`src/rtl/npc_ctrl_fsm_if.sv`:
```
// ---------------------------------------------------------------------------
// npc_ctrl_fsm_if
// Groups the instruction-fetch and load/store handshake signals that the NPC
// control sequencer drives and observes.
//   ifu_req_valid / ifu_req_ready  fetch request handshake
//   ifu_addr                       fetch address
//   ifu_rsp_valid / ifu_rsp_data   fetch response
//   lsu_req_valid / lsu_req_ready  data memory request handshake
//   lsu_rsp_valid                  data memory response (load data / store ack)
// Modports: master = sequencer side, slave = memory/bus side.
// ---------------------------------------------------------------------------
interface npc_ctrl_fsm_if;
  logic        ifu_req_valid;
  logic        ifu_req_ready;
  logic [31:0] ifu_addr;
  logic        ifu_rsp_valid;
  logic [31:0] ifu_rsp_data;
  logic        lsu_req_valid;
  logic        lsu_req_ready;
  logic        lsu_rsp_valid;

  modport master (
    output ifu_req_valid,
    output ifu_addr,
    input  ifu_req_ready,
    input  ifu_rsp_valid,
    input  ifu_rsp_data,
    output lsu_req_valid,
    input  lsu_req_ready,
    input  lsu_rsp_valid
  );

  modport slave (
    input  ifu_req_valid,
    input  ifu_addr,
    output ifu_req_ready,
    output ifu_rsp_valid,
    output ifu_rsp_data,
    input  lsu_req_valid,
    output lsu_req_ready,
    output lsu_rsp_valid
  );
endinterface

```
`src/rtl/npc_ctrl_fsm.sv`:
```
// ---------------------------------------------------------------------------
// npc_ctrl_fsm
// Multi-cycle control sequencer for the NPC core. Owns the PC, steps the
// combinational decoder/ALU/regfile via a latched instruction and a one-cycle
// write-back strobe, and stops the core on ebreak (halted) or on a fault
// (illegal instruction, misaligned next PC, memory timeout -> error).
// Ports:
//   clk, rst        clock; synchronous active-low reset
//   bus             fetch / load-store handshakes (npc_ctrl_fsm_if.master)
//   inst            latched instruction to decoder/regfile
//   dec_*           decode results of inst (load/store/ebreak/illegal/rd write)
//   exu_next_pc     next PC from datapath
//   pc              architectural PC (also the fetch address)
//   rf_wen          regfile write strobe, only during write-back
//   rf_wdata_sel    0 = ALU result, 1 = load data
//   instret         retired-instruction count
//   halted, error   sticky stop indications
// Parameters:
//   RESET_PC        PC after reset
//   TIMEOUT         max stalled cycles in a request/wait state; 0 disables
// ---------------------------------------------------------------------------
module npc_ctrl_fsm #(
  parameter logic [31:0] RESET_PC = 32'h8000_0000,
  parameter int          TIMEOUT  = 16
) (
  input  logic                  clk,
  input  logic                  rst,
  npc_ctrl_fsm_if.master        bus,
  output logic [31:0]           inst,
  input  logic                  dec_is_load,
  input  logic                  dec_is_store,
  input  logic                  dec_is_ebreak,
  input  logic                  dec_illegal,
  input  logic                  dec_rd_wen,
  input  logic [31:0]           exu_next_pc,
  output logic [31:0]           pc,
  output logic                  rf_wen,
  output logic                  rf_wdata_sel,
  output logic [31:0]           instret,
  output logic                  halted,
  output logic                  error
);

  localparam logic [31:0] NOP_INST = 32'h0000_0013;

  // Watchdog only needs to count up to TIMEOUT-1.
  localparam int              WD_W    = (TIMEOUT > 1) ? $clog2(TIMEOUT) : 1;
  localparam logic [WD_W-1:0] WD_LAST = WD_W'((TIMEOUT > 0) ? (TIMEOUT - 1) : 0);
  localparam logic [WD_W-1:0] WD_ONE  = WD_W'(1);
  localparam logic [WD_W-1:0] WD_ZERO = WD_W'(0);
  localparam logic            WD_EN   = (TIMEOUT > 0) ? 1'b1 : 1'b0;

  typedef enum logic [2:0] {
    S_FETCH_REQ  = 3'd0,
    S_FETCH_WAIT = 3'd1,
    S_EXEC       = 3'd2,
    S_MEM_REQ    = 3'd3,
    S_MEM_WAIT   = 3'd4,
    S_WB         = 3'd5,
    S_HALT       = 3'd6,
    S_ERR        = 3'd7
  } state_t;

  state_t          state_r;
  logic [31:0]     pc_r;
  logic [31:0]     inst_r;
  logic [31:0]     instret_r;
  logic [WD_W-1:0] wd_r;
  logic            ifu_req_valid_r;
  logic            lsu_req_valid_r;
  logic            wb_r;
  logic            halted_r;
  logic            error_r;

  logic            wait_s;
  logic            hs_s;
  logic            timeout_s;
  logic            aligned_s;

  // Handshake of the current request/wait state and watchdog expiry.
  // A handshake on the last permitted cycle takes precedence over the timeout.
  always_comb begin
    wait_s    = 1'b0;
    hs_s      = 1'b0;
    timeout_s = 1'b0;
    case (state_r)
      S_FETCH_REQ: begin
        wait_s = 1'b1;
        hs_s   = bus.ifu_req_ready;
      end
      S_FETCH_WAIT: begin
        wait_s = 1'b1;
        hs_s   = bus.ifu_rsp_valid;
      end
      S_MEM_REQ: begin
        wait_s = 1'b1;
        hs_s   = bus.lsu_req_ready;
      end
      S_MEM_WAIT: begin
        wait_s = 1'b1;
        hs_s   = bus.lsu_rsp_valid;
      end
      default: begin
        wait_s = 1'b0;
        hs_s   = 1'b0;
      end
    endcase
    if (WD_EN && wait_s && !hs_s && (wd_r == WD_LAST)) begin
      timeout_s = 1'b1;
    end else begin
      timeout_s = 1'b0;
    end
  end

  // Next PC must be word aligned for the instruction to retire.
  always_comb begin
    aligned_s = (exu_next_pc[1:0] == 2'b00);
  end

  // Sequencer: state, PC, instruction latch, retire counter, watchdog and
  // registered handshake/status outputs.
  always_ff @(posedge clk) begin
    if (!rst) begin
      state_r         <= S_FETCH_REQ;
      pc_r            <= RESET_PC;
      inst_r          <= NOP_INST;
      instret_r       <= 32'd0;
      wd_r            <= WD_ZERO;
      ifu_req_valid_r <= 1'b1;
      lsu_req_valid_r <= 1'b0;
      wb_r            <= 1'b0;
      halted_r        <= 1'b0;
      error_r         <= 1'b0;
    end else begin
      // Any state change (handshake or timeout) restarts the watchdog.
      if (wait_s && !hs_s && !timeout_s) begin
        wd_r <= wd_r + WD_ONE;
      end else begin
        wd_r <= WD_ZERO;
      end

      case (state_r)
        S_FETCH_REQ: begin
          if (timeout_s) begin
            state_r         <= S_ERR;
            ifu_req_valid_r <= 1'b0;
            error_r         <= 1'b1;
          end else if (hs_s) begin
            state_r         <= S_FETCH_WAIT;
            ifu_req_valid_r <= 1'b0;
          end else begin
            state_r         <= S_FETCH_REQ;
          end
        end

        S_FETCH_WAIT: begin
          if (timeout_s) begin
            state_r <= S_ERR;
            error_r <= 1'b1;
          end else if (hs_s) begin
            state_r <= S_EXEC;
            inst_r  <= bus.ifu_rsp_data;
          end else begin
            state_r <= S_FETCH_WAIT;
          end
        end

        // Decode results are valid for the freshly latched instruction here.
        S_EXEC: begin
          if (dec_illegal) begin
            state_r  <= S_ERR;
            error_r  <= 1'b1;
          end else if (dec_is_ebreak) begin
            // ebreak retires but leaves the PC pointing at itself.
            state_r   <= S_HALT;
            halted_r  <= 1'b1;
            instret_r <= instret_r + 32'd1;
          end else if (dec_is_load || dec_is_store) begin
            state_r         <= S_MEM_REQ;
            lsu_req_valid_r <= 1'b1;
          end else begin
            state_r <= S_WB;
            wb_r    <= 1'b1;
          end
        end

        S_MEM_REQ: begin
          if (timeout_s) begin
            state_r         <= S_ERR;
            lsu_req_valid_r <= 1'b0;
            error_r         <= 1'b1;
          end else if (hs_s) begin
            state_r         <= S_MEM_WAIT;
            lsu_req_valid_r <= 1'b0;
          end else begin
            state_r         <= S_MEM_REQ;
          end
        end

        S_MEM_WAIT: begin
          if (timeout_s) begin
            state_r <= S_ERR;
            error_r <= 1'b1;
          end else if (hs_s) begin
            state_r <= S_WB;
            wb_r    <= 1'b1;
          end else begin
            state_r <= S_MEM_WAIT;
          end
        end

        // A misaligned target faults without retiring or moving the PC.
        S_WB: begin
          wb_r <= 1'b0;
          if (!aligned_s) begin
            state_r <= S_ERR;
            error_r <= 1'b1;
          end else begin
            state_r         <= S_FETCH_REQ;
            pc_r            <= exu_next_pc;
            instret_r       <= instret_r + 32'd1;
            ifu_req_valid_r <= 1'b1;
          end
        end

        S_HALT: begin
          state_r <= S_HALT;
        end

        S_ERR: begin
          state_r <= S_ERR;
        end

        // Unreachable encoding: fail safe into the fault state.
        default: begin
          state_r         <= S_ERR;
          ifu_req_valid_r <= 1'b0;
          lsu_req_valid_r <= 1'b0;
          wb_r            <= 1'b0;
          error_r         <= 1'b1;
        end
      endcase
    end
  end

  // Write-back strobes follow the live decode; the write is dropped when the
  // next PC faults or the instruction is a store.
  always_comb begin
    rf_wen       = wb_r & dec_rd_wen & ~dec_is_store & aligned_s;
    rf_wdata_sel = wb_r & dec_is_load;
  end

  assign bus.ifu_req_valid = ifu_req_valid_r;
  assign bus.ifu_addr      = pc_r;
  assign bus.lsu_req_valid = lsu_req_valid_r;
  assign inst              = inst_r;
  assign pc                = pc_r;
  assign instret           = instret_r;
  assign halted            = halted_r;
  assign error             = error_r;

endmodule

```
`src/flat_wrapper.sv`:
```
// flat-port wrapper written by rule: the top's interface ports become plain ports
module npc_ctrl_fsm_flat 
#(
  parameter logic [31:0] RESET_PC = 32'h8000_0000,
  parameter int          TIMEOUT  = 16
)
  (clk, rst, inst, dec_is_load, dec_is_store, dec_is_ebreak, dec_illegal, dec_rd_wen, exu_next_pc, pc, rf_wen, rf_wdata_sel, instret, halted, error, bus_ifu_req_valid, bus_ifu_addr, bus_ifu_req_ready, bus_ifu_rsp_valid, bus_ifu_rsp_data, bus_lsu_req_valid, bus_lsu_req_ready, bus_lsu_rsp_valid);
  npc_ctrl_fsm_if bus_i ();
  input  logic clk;
  input  logic rst;
  output logic [31:0] inst;
  input  logic dec_is_load;
  input  logic dec_is_store;
  input  logic dec_is_ebreak;
  input  logic dec_illegal;
  input  logic dec_rd_wen;
  input  logic [31:0] exu_next_pc;
  output logic [31:0] pc;
  output logic rf_wen;
  output logic rf_wdata_sel;
  output logic [31:0] instret;
  output logic halted;
  output logic error;
  output wire logic [$bits(bus_i.ifu_req_valid)-1:0] bus_ifu_req_valid;
  output wire logic [$bits(bus_i.ifu_addr)-1:0] bus_ifu_addr;
  input wire logic [$bits(bus_i.ifu_req_ready)-1:0] bus_ifu_req_ready;
  input wire logic [$bits(bus_i.ifu_rsp_valid)-1:0] bus_ifu_rsp_valid;
  input wire logic [$bits(bus_i.ifu_rsp_data)-1:0] bus_ifu_rsp_data;
  output wire logic [$bits(bus_i.lsu_req_valid)-1:0] bus_lsu_req_valid;
  input wire logic [$bits(bus_i.lsu_req_ready)-1:0] bus_lsu_req_ready;
  input wire logic [$bits(bus_i.lsu_rsp_valid)-1:0] bus_lsu_rsp_valid;
  assign bus_ifu_req_valid = bus_i.ifu_req_valid;
  assign bus_ifu_addr = bus_i.ifu_addr;
  assign bus_i.ifu_req_ready = bus_ifu_req_ready;
  assign bus_i.ifu_rsp_valid = bus_ifu_rsp_valid;
  assign bus_i.ifu_rsp_data = bus_ifu_rsp_data;
  assign bus_lsu_req_valid = bus_i.lsu_req_valid;
  assign bus_i.lsu_req_ready = bus_lsu_req_ready;
  assign bus_i.lsu_rsp_valid = bus_lsu_rsp_valid;
  npc_ctrl_fsm #(.RESET_PC(RESET_PC), .TIMEOUT(TIMEOUT)) u_core (.clk(clk), .rst(rst), .bus(bus_i), .inst(inst), .dec_is_load(dec_is_load), .dec_is_store(dec_is_store), .dec_is_ebreak(dec_is_ebreak), .dec_illegal(dec_illegal), .dec_rd_wen(dec_rd_wen), .exu_next_pc(exu_next_pc), .pc(pc), .rf_wen(rf_wen), .rf_wdata_sel(rf_wdata_sel), .instret(instret), .halted(halted), .error(error));
endmodule
```
`config.mk`:
```
export PLATFORM = asap7
export DESIGN_NAME = npc_ctrl_fsm_flat
export DESIGN_NICKNAME = d
export VERILOG_FILES = /design/src/rtl/npc_ctrl_fsm_if.sv /design/src/rtl/npc_ctrl_fsm.sv /design/src/flat_wrapper.sv
export SDC_FILE = /design/constraint.sdc
export NUM_CORES = 1
export LEC_CHECK = 0
export BUFFER_PORTS_ARGS = -buffer_cell BUFx2_ASAP7_75t_R
export CAP_MARGIN = 10
export CELL_PAD_IN_SITES_DETAIL_PLACEMENT = 2
export CELL_PAD_IN_SITES_GLOBAL_PLACEMENT = 2
export CORE_MARGIN = 3
export CORE_UTILIZATION = 28
export CORNER = TC
export DETAILED_ROUTE_END_ITERATION = 7
export PLACE_DENSITY = 0.88
export SLEW_MARGIN = 20
export SYNTH_ARGS = -nofsm -noshare
export SYNTH_HDL_FRONTEND = slang
export SYNTH_SLANG_ARGS = --single-unit
```
`constraint.sdc`:
```
# times in ps, capacitances in fF
create_clock -name clk -period 280 [get_ports clk]
set_input_delay 14 -clock clk [delete_from_list [all_inputs] [get_ports clk]]
set_output_delay 14 -clock clk [all_outputs]
set_load 1 [all_outputs]
```
==> summary by stage, run 1 <==
Clocking
The deepest level of the CTS H-tree is 3. The CTS clock-pin slew for the worst setup and hold paths is approximately 33 ps. The clock passes through at most 2 buffers. In this run, CTS created clock tree buffers numbering 9. The number of sinks handled by clock tree synthesis is roughly 110.

The clock root buffer master is BUFx4. The clock latency on the worst-skew pair is between 60 and 70 ps. The TritonCTS clock tree is built.

Hold path
The worst hold path passes through 4 cells. The worst hold path endpoint is u_core.inst[24]$_SDFFE_PN0P_. The worst hold path begins at bus_ifu_rsp_data[24]. The worst hold path belongs to the class in -> reg.

Routing
The number of iterations in the first detailed-routing pass is 4. Across all layers, the routed design uses 6,849 vias. The routed length per instance is between 2 and 3 µm. Dividing the detail-routed via count by the number of cells gives 6.44. The first-iteration detailed-routing DRC count is between 100 and 150.

After detailed routing, the number of remaining DRC violations is 0. The residual antenna-violating net count after detailed routing is 0. Summed over all layers, the routed wires come to ~3.0 mm.

Place
The detailed placer's ending HPWL is ~2.1 mm. Routability-driven placement finished with a final weighted congestion of around 0.53. OpenSTA, run right after detailed placement, puts the worst setup slack at -1.99 ps. The cell count after placement is ~940. The quantity of I/O buffers inserted on ports is around 210.

Floorplanning
Measured along the x axis, the die boundary spans around 22 µm. For this configuration, the core starts out at a cell density of ~29%. Row generation in the floorplan step produced 60 rows. The floorplan die height is roughly 22 µm. The floorplan step defined a die boundary enclosing 505 µm².

The I/O pin count is between 200 and 250. The total core area is 266 µm².

Worst setup path
For the worst flop-to-flop path, the logic depth is 6. STA puts the critical path data arrival time at 336 ps. The critical path start-end classification is reg -> reg.

Among all stages on the critical path, the largest delay is contributed by DFFHQNx1. The highest cell delay on the worst timing path is between 60 and 70 ps. The worst setup path is captured at a register.

The kind of launch point of the worst setup path is a register. Walking the worst path, the cells encountered are BUFx3 -> INVx2 -> OR4x2 -> BUFx10 -> NAND2x1 -> OA211x2. The worst register-to-register path begins at u_core.state_r[2]$_SDFF_PN0_. Data on the critical path is required at its endpoint by approximately 340 ps. The maximum net fanout on the critical path is 10.

The slack of the worst reg-to-reg path is ~0.54 ps. The capturing point of the worst reg2reg path is u_core.inst[20]$_SDFFE_PN0P_.

STA
Setup violations remaining at the end of the flow were counted as 0. The final-report max-slew violation count was 0. Setup repair after global routing could not meet its margin everywhere.

Once routing completed, OpenROAD measured the worst setup slack at between 0.5 and 0.6 ps. The relative max-transition margin is around 66%. The worst clock skew is 5.31 ps. The transition time at the pin with the least slew margin is ~110 ps. Static timing analysis puts the maximum clock frequency at 3580 MHz.

The hold violation total from the final report is 0. The final critical delay including setup and external delays is 279 ps. The share of the clock period used by the worst path after layout is between 90% and 100%.

Power
IR analysis of the VDD net gives a maximum drop of 0.00491 V. The design draws ~1.4 mW. The power density normalized to cell area is around 13,000 nW/µm². The standby leakage power is 114 nW.

Synth
The synthesis warning total is 1. Ranked by instance count, the synthesized netlist is headed by INVx1, DFFHQNx1, BUFx2, OA211x2, OR2x2. The synthesized design contains ~110 register bits.

Counting every net in the synthesized netlist gives 700. Counting flops with an async set or reset pin after synthesis yields a share of 0%. The cell area that synthesis handed to floorplanning was between 70 and 80 µm².

The prevailing post-synth register cell is DFFHQNx1. Summed over its instances, the top area cell type makes up roughly 41% of the synthesized netlist area. The average instance in the mapped netlist occupies about 0.12 µm².

Ranked by total cell area, the synthesized netlist is headed by DFFHQNx1, OA211x2, BUFx2, INVx1, OR2x2. By instance count, the leading cell after synthesis is INVx1. The cell count after synthesis came out at ~630. The top cell type by total area after synthesis is DFFHQNx1. The number of distinct library cell variants in the gate-level netlist after synthesis is 29.

For this run, the register share of the synthesized area comes to around two fifths.

Cells and area
The ratio of cells with drive above 1 in the final layout is a little under three fifths. After the flow finishes, the layout carries non-filler instances totaling 1,064. The end-of-flow core utilization is between 40% and 50%. 0 antenna diodes ended up in the layout. The number of nets in the finished design is around 1.0k. The area of combinational cells with multiple inputs is approximately 34 µm². From synthesis to final layout, the design area changed by 40.3%. Summing all flip-flop and latch instances after layout gives roughly 31 µm².

The fill cell instance count of the final layout is between 1.5k and 2k.

Global route
The total global routing track utilization is under 10%. The first-pass GRT wire length is ~4.2 mm. The global route total overflow is 0. The via count of the first global-routing pass came to about 7k. The largest net degree at the start of global routing is 57.

Flow run
The max-capacitance violation count is 0.

Status
The run finished with clean final reports.
==> sequential cells by signal (all words and copies together) (netlist names) <==
| register | flops |
|---|---|
| u_core.bus.ifu_addr | 32 |
| u_core.state_r | 3 |
| u_core.bus.ifu_req_valid | 1 |
| u_core.halted | 1 |
| u_core.instret | 32 |
| u_core.wd_r | 4 |
| u_core.bus.lsu_req_valid | 1 |
| u_core.inst | 32 |
| u_core.error | 1 |
| u_core.wb_r | 1 |
==> layout by cell type (no fill, tap or decap), types with 3 or more instances in the layout <==
cell type | netlist | routed
NOR2x1 | 8 | 8
BUFx6f | 1 | 10
DFFHQNx1 | 108 | 108
AND3x1 | 25 | 25
BUFx4 | 0 | 9
AOI211x1 | 4 | 4
AOI21x1 | 10 | 10
BUFx10 | 0 | 4
INVx1 | 113 | 111
BUFx2 | 68 | 310
AO211x2 | 3 | 3
AND2x2 | 11 | 11
BUFx3 | 2 | 49
OA211x2 | 65 | 65
AO21x1 | 18 | 18
OR2x2 | 41 | 41
OAI21x1 | 22 | 22
OR4x1 | 18 | 17
OR5x1 | 10 | 10
XNOR2x2 | 3 | 3
OR3x1 | 31 | 31
NAND2x1 | 39 | 38
OA21x2 | 13 | 13
==> power by group <==
| part | internal, mW | switching (mW) |
|---|---|---|
| Sequential | 0.545 | 0.0366 |
| Clock | 0.166 | 0.168 |
| Combinational | 0.259 | 0.216 |
==> area by class of cell <==
| cell class | instances | share of cell area, % |
|---|---|---|
| clock buffers | 13 | 2.06 |
| clock inverters | 3 | 0.669 |
| inverters | 113 | 4.66 |
| multi-input cells | 333 | 32.2 |
| flip-flops and latches | 108 | 29.5 |
| well taps | 120 | 3.28 |
| repair buffers | 374 | 27.6 |
==> per-stage QoR <==
stage | hold slack, ps | cell area, µm² | TNS [ps]
CTS | 0.0108 | 105 | 0
detailed placement | 50.1 | 94.8 | -2.52
global route | 0.0257 | 107 | -28.3
finish | 5.99 | 107 | 0
floorplan | 33.0 | 76.1 | -28.8
global placement | 49.9 | 94.8 | 0
==> layer usage <==
metal / wire length (µm) / global-route usage (%)
M3: 1410 / 13.6
M2: 1010 / 12.2
M5: 237 / 3.52
M7: 0 / 0
M4: 305 / 3.28
M6: 0 / 0
==> worst max path at each step <==
stage                                          startpoint                         endpoint  slack, ps  depth (start not counted)
after global placement       u_core.state_r[2]$_SDFF_PN0_     u_core.inst[26]$_SDFFE_PN0P_          4                          6
after global routing         u_core.state_r[2]$_SDFF_PN0_     u_core.inst[20]$_SDFFE_PN0P_         -6                          6
after floorplan           u_core.instret[11]$_SDFFE_PN0P_  u_core.instret[31]$_SDFFE_PN0P_        -29                          6
after CTS                    u_core.state_r[2]$_SDFF_PN0_     u_core.inst[19]$_SDFFE_PN0P_        0.5                          6
after detailed placement  u_core.instret[16]$_SDFFE_PN0P_  u_core.instret[31]$_SDFFE_PN0P_         -2                          5
final                        u_core.state_r[2]$_SDFF_PN0_     u_core.inst[20]$_SDFFE_PN0P_        0.5                          6
==> cells by family after synthesis <==
kind of cell / after synthesis / share of synthesized area (%)
AO/OA/AOI/OAI: 140 / 21.6
flip-flops: 108 / 41.4
XOR/XNOR: 4 / 0.843
AND/OR/NAND/NOR: 189 / 22.8
buffers and inverters: 184 / 13.4
==> timing repair <==
action                                 CTS  global route
cloned                                   0             2
endpoints found under the hold margin   69             3
setup buffers                            0             8
hold buffers                            99             3
setup endpoints to repair                3            66
pin swaps                                2             7
gates resized for setup                  0            12
==> worst max-delay path, delay by kind of cell, from the launching register on <==
family	cells	cell delay, ps
compound gates	1	29
buf+inv	3	80
flops	1	70
simple gates	2	82
Power figures use the tool's default switching activity.
==> run 2: changes to the inputs <==
--- a/config.mk
+++ b/config.mk
@@ -5,6 +5,7 @@
 export SDC_FILE = /design/constraint.sdc
 export NUM_CORES = 1
 export LEC_CHECK = 0
+export ABC_AREA = 1
 export BUFFER_PORTS_ARGS = -buffer_cell BUFx2_ASAP7_75t_R
 export CAP_MARGIN = 10
 export CELL_PAD_IN_SITES_DETAIL_PLACEMENT = 2
@@ -13,7 +14,7 @@
 export CORE_UTILIZATION = 28
 export CORNER = TC
 export DETAILED_ROUTE_END_ITERATION = 7
-export PLACE_DENSITY = 0.88
+export PLACE_DENSITY = 0.87
 export SLEW_MARGIN = 20
 export SYNTH_ARGS = -nofsm -noshare
 export SYNTH_HDL_FRONTEND = slang
==> run 2 against run 1 <==
  * First-iteration DRC count down 38%
  * Clock power down 22%
  * Global-route usage up 0.25 points
  * Fmax up 0.82%
  * Combinational power up 16%
  * Worst hold slack better by 4.5 ps
==> summary by stage, run 2 <==
Global route
For this run the aggregate overflow at the end of global routing stands at 0. The via count of the first global-routing pass is 7,406. The first-pass GRT wire length is about 4.5 mm.

The largest net degree at the start of global routing is 40. The total global routing track utilization is 6.92%.

Routing
For this block, the via count after detailed routing is between 7k and 8k. The routed design uses about 1.6 mm of M3 wire. The first-iteration detailed-routing DRC count is 79. Wires add up to 3.12 mm. The number of iterations in the first detailed-routing pass is 4. The routed length on M2 is approximately 1.1 mm. In this run the remaining antenna-violating nets after routing total 0. The routed length per instance is about 2.7 µm. The M4 layer wire length in the routed design is 263 µm. After detailed routing, the number of vias per cell comes to ~6.0. The number of remaining DRC errors is 0.

Worst setup path
The slack of the worst reg-to-reg path is between 2 and 3 ps. STA classifies the critical path endpoint as a register. For the worst setup path, the data arrival time is 334 ps. The critical path in this run is classified as reg -> reg.

Of all nets on the critical path, the largest fanout is 4. STA classifies the critical path startpoint as a register. The data required time of the worst path is around 340 ps.

Place
The detailed placer's ending HPWL is roughly 2.1 mm. The worst slack at placement is -1.81 ps. The post-placement cell area is 99.5 µm². The quantity of I/O buffers inserted on ports is ~210. The cell count after placement is slightly below 1k. The congestion estimate from routability-driven global placement came to between 0.5 and 0.6.

Power
IR analysis of the VDD net gives a maximum drop of 0.00308 V. The total power draw is between 1 and 1.5 mW. The share of power burned in the clock network is about a fifth.

Combinational logic burns around two fifths of the power. The design internal power is around 900 µW. Summed over all nets, the switching power comes to ~460 µW. The power share of the sequential group is between 40% and 50%.

The switching fraction of total power is approximately 34%. For this design the ratio of total power to cell area is approximately 12,000 nW/µm². Summed over all cells, the static leakage comes to between 100 and 150 nW.

STA
The tightest hold path in the finished design has a slack of roughly 10 ps. The total negative slack for setup checks is 0 ps. The final critical delay including setup and external delays is 277 ps.

The share of the clock period used by the worst path after layout is between 90% and 100%. The post-layout worst setup margin is 2.80 ps. The final-report max-slew violation count is 0. The transition time at the pin with the least slew margin is between 90 and 100 ps. The maximum achievable frequency is about 3600 MHz.

The relative max-transition margin is between 70% and 80%. Setup violations remaining at the end of the flow were counted as 0. The hold violation total from the final report came to 0.

Setup repair after global routing could not meet its margin everywhere. On the final layout, the worst clock skew is ~5.7 ps.

Cells and area
The area growth from synthesis to layout is 43.9%. The number of cells in the finished layout apart from fillers is 1,171. The number of nets in the finished design is between 1k and 1.5k. The library cell used most frequently in the layout, excluding fill and tap cells, is BUFx2. The library cells used most frequently in the layout, excluding fill and tap cells, are BUFx2, OA21x2, INVx1, DFFHQNx1, BUFx3.

Measured on the finished design, the core utilization comes to 41.5%. The antenna diode instance count is 0. The total non-filler cell area in the finished layout is roughly 120 µm². The ratio of cells with drive above 1 in the final layout is about three fifths.

Synth
For this run, the register share of the synthesized area comes to between 30% and 40%. By area the synthesized netlist is led by DFFHQNx1, OA21x2, INVx1, NOR2x1, BUFx2. The per-instance average area after synthesis is 0.122 µm². After synthesis, the largest family of logic cells by area is compound AO/OA/AOI/OAI gates. Counting distinct cell types in the post-synthesis netlist gives 32. Among all cell types in the netlist, the one instantiated most often is OA21x2. Of the total synthesized cell area, the portion taken by XOR and XNOR cells is less than 1%. The adder and majority gate portion of the synthesized area is 0%.

The cell area after synthesis is 80.0 µm². The top cell type by total area after synthesis is DFFHQNx1. The synthesized netlist devotes between 20% and 30% of its cell area to simple gates. Synthesis produced 653 cells. In the synthesized netlist the dominant register cell turns out to be DFFHQNx1.

Synthesis inferred 108 register bits. The synthesized netlist net count is ~730. The area fraction of the dominant cell type after synthesis is between 30% and 40%. For this run, the number of Yosys warnings is 1. The compound-cell area share of the yosys netlist is roughly 25%. By count the netlist is led by OA21x2, INVx1, DFFHQNx1, BUFx2, NOR2x1. In the synthesized netlist the async set-or-reset flop fraction comes to 0%.

Floorplanning
The row count is 61. The I/O pin count is 209. The initial utilization of the core area, before any placement, comes to between 20 and 30%. The total core area is 277 µm². Measured along the x axis, the die boundary spans 22.9 µm.

From bottom edge to top edge, the die measures approximately 23 µm. The die outline area is approximately 520 µm².

Clocking
The H-tree was split into 3 levels. The TritonCTS clock tree is built. The number of buffers on the longest clock path is 2. The clock latency on the worst-skew pair is between 70 and 80 ps. CTS saw around 110 sinks. After clock tree synthesis, the clock-pin slew on the worst setup and hold paths is 34 ps. The number of buffers created by CTS is 9. The tree is rooted in a BUFx4.

Status
The run finished with clean final reports.

Flow run
The max-capacitance violation count is 0.

Hold path
The path class of the lowest-slack min-delay path is in -> reg.
## run 2: cell types whose count changed after synthesis, sizes merged, moves of 15 or more
cell and change:
INV +15, OR4 -16, OR2 -36, OR3 -26, NOR2 +47, OA21 +115, OA211 -64, NOR3 +17
## run 2: critical path, cell delays in order (launching register included)
cell,delay (ps)
DFFHQNx1,72
BUFx6f,30
AND2x2,24
NAND2x2,15
NOR2x1,11
AO21x2,31
NOR2x2,19
BUFx6f,21
BUFx3,16
AOI21x1,10
AOI21x1,14
## run 2: cell families (layout without fill, tap and decap cells)
group	after synthesis	in the layout
xor+xnor	2	2
flops	108	108
compound gates	188	188
simple gates	169	169
buf+inv	186	582
## run 2: final timing paths
path,start,to,cells after the start
worst max-delay path,u_core.state_r[1]$_SDFF_PN0_,u_core.state_r[0]$_SDFF_PN0_,10
worst min-delay path,exu_next_pc[13],u_core.bus.ifu_addr[13]$_SDFFE_PN0P_,5
worst max register to register,u_core.state_r[1]$_SDFF_PN0_,u_core.state_r[0]$_SDFF_PN0_,10
worst min register to register,u_core.bus.ifu_req_valid$_SDFFE_PN1P_,u_core.bus.ifu_req_valid$_SDFFE_PN1P_,1
## run 2: layout make-up
class	count	area, µm²
inverter	128	5.76
clock buffer	11	1.24
clock inverter	5	0.714
fill	1854	162
timing repair buffer	438	33.4
multi-input combinational	359	38.8
sequential	108	31.5
tap	122	3.56
## run 2: power groups by stage
stage          Clock [mW]  Combinational [mW]  Sequential (mW)
4_1_cts             0.267               0.526            0.571
2_1_floorplan           0               0.322            0.590
3_3_place_gp            0               0.472            0.592
5_1_grt             0.280               0.577            0.575
3_5_place_dp            0               0.478            0.593
6_report            0.261               0.551            0.572
## run 2: routing by layer
metal / GRT usage [%] / up-vias / share of wire [%]
M3: 14.9 / 321 / 50
M2: 12.4 / 3808 / 35
M5: 3.01 / 0 / 6.8
M7: 0 / - / 0
M1: - / 2814 / -
M6: 0 / 0 / 0
M4: 3.34 / 130 / 8.4
## run 2: timing repair
action                                 CTS  global route
pin swaps                                5            11
endpoints found under the hold margin   65             0
resized for setup                        0            13
setup buffers                            3             7
hold buffers                           168             0
setup endpoints to repair                4            35
==> run 3: changes to the inputs <==
--- a/config.mk
+++ b/config.mk
@@ -5,7 +5,6 @@
 export SDC_FILE = /design/constraint.sdc
 export NUM_CORES = 1
 export LEC_CHECK = 0
-export ABC_AREA = 1
 export BUFFER_PORTS_ARGS = -buffer_cell BUFx2_ASAP7_75t_R
 export CAP_MARGIN = 10
 export CELL_PAD_IN_SITES_DETAIL_PLACEMENT = 2
@@ -14,7 +13,7 @@
 export CORE_UTILIZATION = 28
 export CORNER = TC
 export DETAILED_ROUTE_END_ITERATION = 7
-export PLACE_DENSITY = 0.87
+export PLACE_DENSITY = 0.88
 export SLEW_MARGIN = 20
 export SYNTH_ARGS = -nofsm -noshare
 export SYNTH_HDL_FRONTEND = slang
==> constraint.sdc (replaced) <==
# times in ps, capacitances in fF
create_clock -name clk -period 280 [get_ports clk]
set_input_delay 14 -clock clk [delete_from_list [all_inputs] [get_ports clk]]
set_output_delay 14 -clock clk [all_outputs]
set_load 5 [all_outputs]
==> run 3 against run 2 <==
  * Cell count is 9.8% lower
  * Global-route usage is 0.48 points lower
  * Worst hold slack worse by 6.3 ps
  * Flip-flop and latch count stayed put
  * Register-to-register slack better by 2 ps
  * Via count is 5.2% lower
  * Power is 0.32% lower
  * Clock power is 16% higher
  * Sequential share of layout area is 2.7 points higher
  * Clock-buffer cell count is 3 higher
  * Setup slack better by 2.2 ps
  * Largest cell class unchanged
==> summary by stage, run 3 (synthesis gave the netlist of run 1 again) <==
STA
Setup repair after global routing could not meet its margin everywhere. Timing would allow up to approximately 3600 MHz. The hold violation total from the final report is 0. The final-report max-slew violation count is 0. The share of the clock period used by the worst path after layout is 98.2%. The final critical delay including setup and external delays is between 200 and 300 ps. The relative max-transition margin is around 70%. Setup violations remaining at the end of the flow were counted as 0. The worst clock skew is ~5.6 ps. The post-layout worst setup margin is 5.01 ps.

Setup total negative slack on the finished layout was measured at 0 ps. The transition time at the pin with the least slew margin is about 96 ps.

Power
The peak supply drop is about 0.0046 V. The logic gate share of total power is 35.9%. The total power draw is ~1.4 mW. The share of power burned in the clock network is 22.0%. The design internal power is just over 900 µW. Summed over all nets, the switching power comes to roughly 460 µW. In this run, flip-flops and latches consume between 40% and 50% of the power. The standby leakage power is around 110 nW.

For this design the ratio of total power to cell area is roughly 13,000 nW/µm². Net switching is 33.6% of the power.

Cells and area
Once layout is complete, the utilization of the core stands at 39.4%. The antenna diode instance count is 0. Of the cells placed in the final design, the portion with a size suffix greater than 1 is between 50% and 60%. The total non-filler cell area in the finished layout is around 100 µm². In the layout the commonest cells are BUFx2, INVx1, DFFHQNx1, OA211x2, BUFx3. The number of nets in the finished design is between 1k and 1.5k.

The library cell used most frequently in the layout, excluding fill and tap cells, is BUFx2. The area overhead of the layout relative to synthesis is 37.7%.

Clocking
The number of buffers on the longest clock path is 2. In this run, CTS created clock tree buffers numbering 9. The deepest level of the CTS H-tree is 3.

At the later pin of the worst-skew pair, clock insertion delay measures about 69 ps. For this design, the sink count on the clock tree is between 100 and 150. The CTS clock-pin slew for the worst setup and hold paths is 33 ps. The clock root buffer master is BUFx4. The TritonCTS clock tree is built.

Worst setup path
The worst setup path is launched from a register. The critical path is of the reg -> reg type. The sort of element at the end of the critical path is a register. Data on the critical path arrives at its endpoint at roughly 330 ps. STA puts the critical path data required time at roughly 340 ps.

Along the worst path, the maximum fanout reaches 6.

Global route
Entering global routing, the biggest net connects 54 pins. The via count of the first global-routing pass is between 6k and 7k. The first-pass GRT wire length is 4.07 mm. Across every metal layer, demand over resource in global routing totals approximately 6.4%.

Global routing finished with a remaining overflow of 0.

Routing
After detailed routing, the wire length on M2 is around 950 µm. After detailed routing, the number of remaining DRC violations is 0. Detailed routing placed a total of around 290 µm of wire on M4. The detailed-route via count is between 6k and 7k. The detailed-routed wire length on M3 is roughly 1.3 mm. Routed signal wires occupy layers up through M5. The first TritonRoute pass finished after 4 iterations. After detailed routing, the total wire length is around 2.8 mm.

The detailed router finished its first iteration with 117 violations. The via density per instance is roughly 6.3. The residual antenna-violating net count after detailed routing is 0. The routed length per instance is 2.64 µm.

Floorplanning
The floorplan die height is 22.5 µm. The I/O pin count is around 210. The floorplan step defined a die boundary enclosing 505 µm². The initial core utilization is between 20 and 30%. The total core area is between 200 and 300 µm². The row count is 60. The die span in x is between 20 and 25 µm.

Place
Summing all placed instances gives a cell area of between 90 and 100 µm². The quantity of I/O buffers inserted on ports is around 210. OpenSTA, run right after detailed placement, puts the worst setup slack at -7.97 ps. The detailed placer's ending HPWL is 2.08 mm. The placer's final routability congestion estimate is approximately 0.52.

Status
The run finished with clean final reports.

Flow run
The max-capacitance violation count is 0.

Hold path
The path class of the lowest-slack min-delay path is in -> reg.
## run 3: cell types whose count changed in the layout (fill, tap and decap cells not counted), sizes merged, moves of 17 or more
cell,delta
NOR2,-47
NOR3,-17
OA21,-115
OA211,+64
INV,-17
OR3,+26
OR2,+36
BUF,-69
## run 3: per-stage QoR
stage,cells,hold slack (ps)
finish,1056,4.13
global placement,940,49.8
global route,1056,0.0574
floorplan,625,33.0
detailed placement,940,50.1
CTS,1053,2.12
## run 3: layout make-up
cell class,count,area [µm²]
fill,1720,161
multi-input combinational,333,34.4
sequential,108,31.5
timing repair buffer,366,28.2
inverter,113,4.96
tap,120,3.50
clock buffer,14,2.00
clock inverter,2,0.219
## run 3: critical path, cell delays in order (launching register included)
cell      delay (ps)
DFFHQNx2          73
NAND2x1           21
OR4x1             53
BUFx3             31
AOI211x1          28
AND4x1            35
OA21x2            21
## run 3: power groups by stage
stage / registers [mW] / logic, mW / clock network (mW)
2_1_floorplan: 0.597 / 0.338 / 0
3_5_place_dp: 0.602 / 0.466 / 0
3_3_place_gp: 0.601 / 0.460 / 0
5_1_grt: 0.585 / 0.520 / 0.323
4_1_cts: 0.580 / 0.495 / 0.308
6_report: 0.582 / 0.495 / 0.303
## run 3: repair_timing
action / 4_1_cts / 5_1_grt
hold buffers: 96 / 1
setup buffers: 1 / 2
pin swaps: 1 / 7
endpoints found under the hold margin: 75 / 1
gates resized for setup: 1 / 1
endpoints found under the setup margin: 32 / 12
## run 3: layer usage
layer	vias up	global-route usage, %
M5	0	3.12
M2	3604	11.6
M3	309	13.4
M6	0	0
M7	-	0
M1	2657	-
M4	134	3.23
## run 3: final timing paths
check	start	depth (start not counted)	end	slack, ps
setup / recovery	u_core.state_r[2]$_SDFF_PN0_	6	u_core.instret[13]$_SDFFE_PN0P_	5
hold / removal	bus_ifu_rsp_data[0]	4	u_core.inst[0]$_SDFFE_PN1P_	4
setup reg to reg	u_core.state_r[2]$_SDFF_PN0_	6	u_core.instret[13]$_SDFFE_PN0P_	5
hold reg to reg	u_core.bus.ifu_addr[1]$_SDFFE_PN0P_	2	u_core.bus.ifu_addr[1]$_SDFFE_PN0P_	65
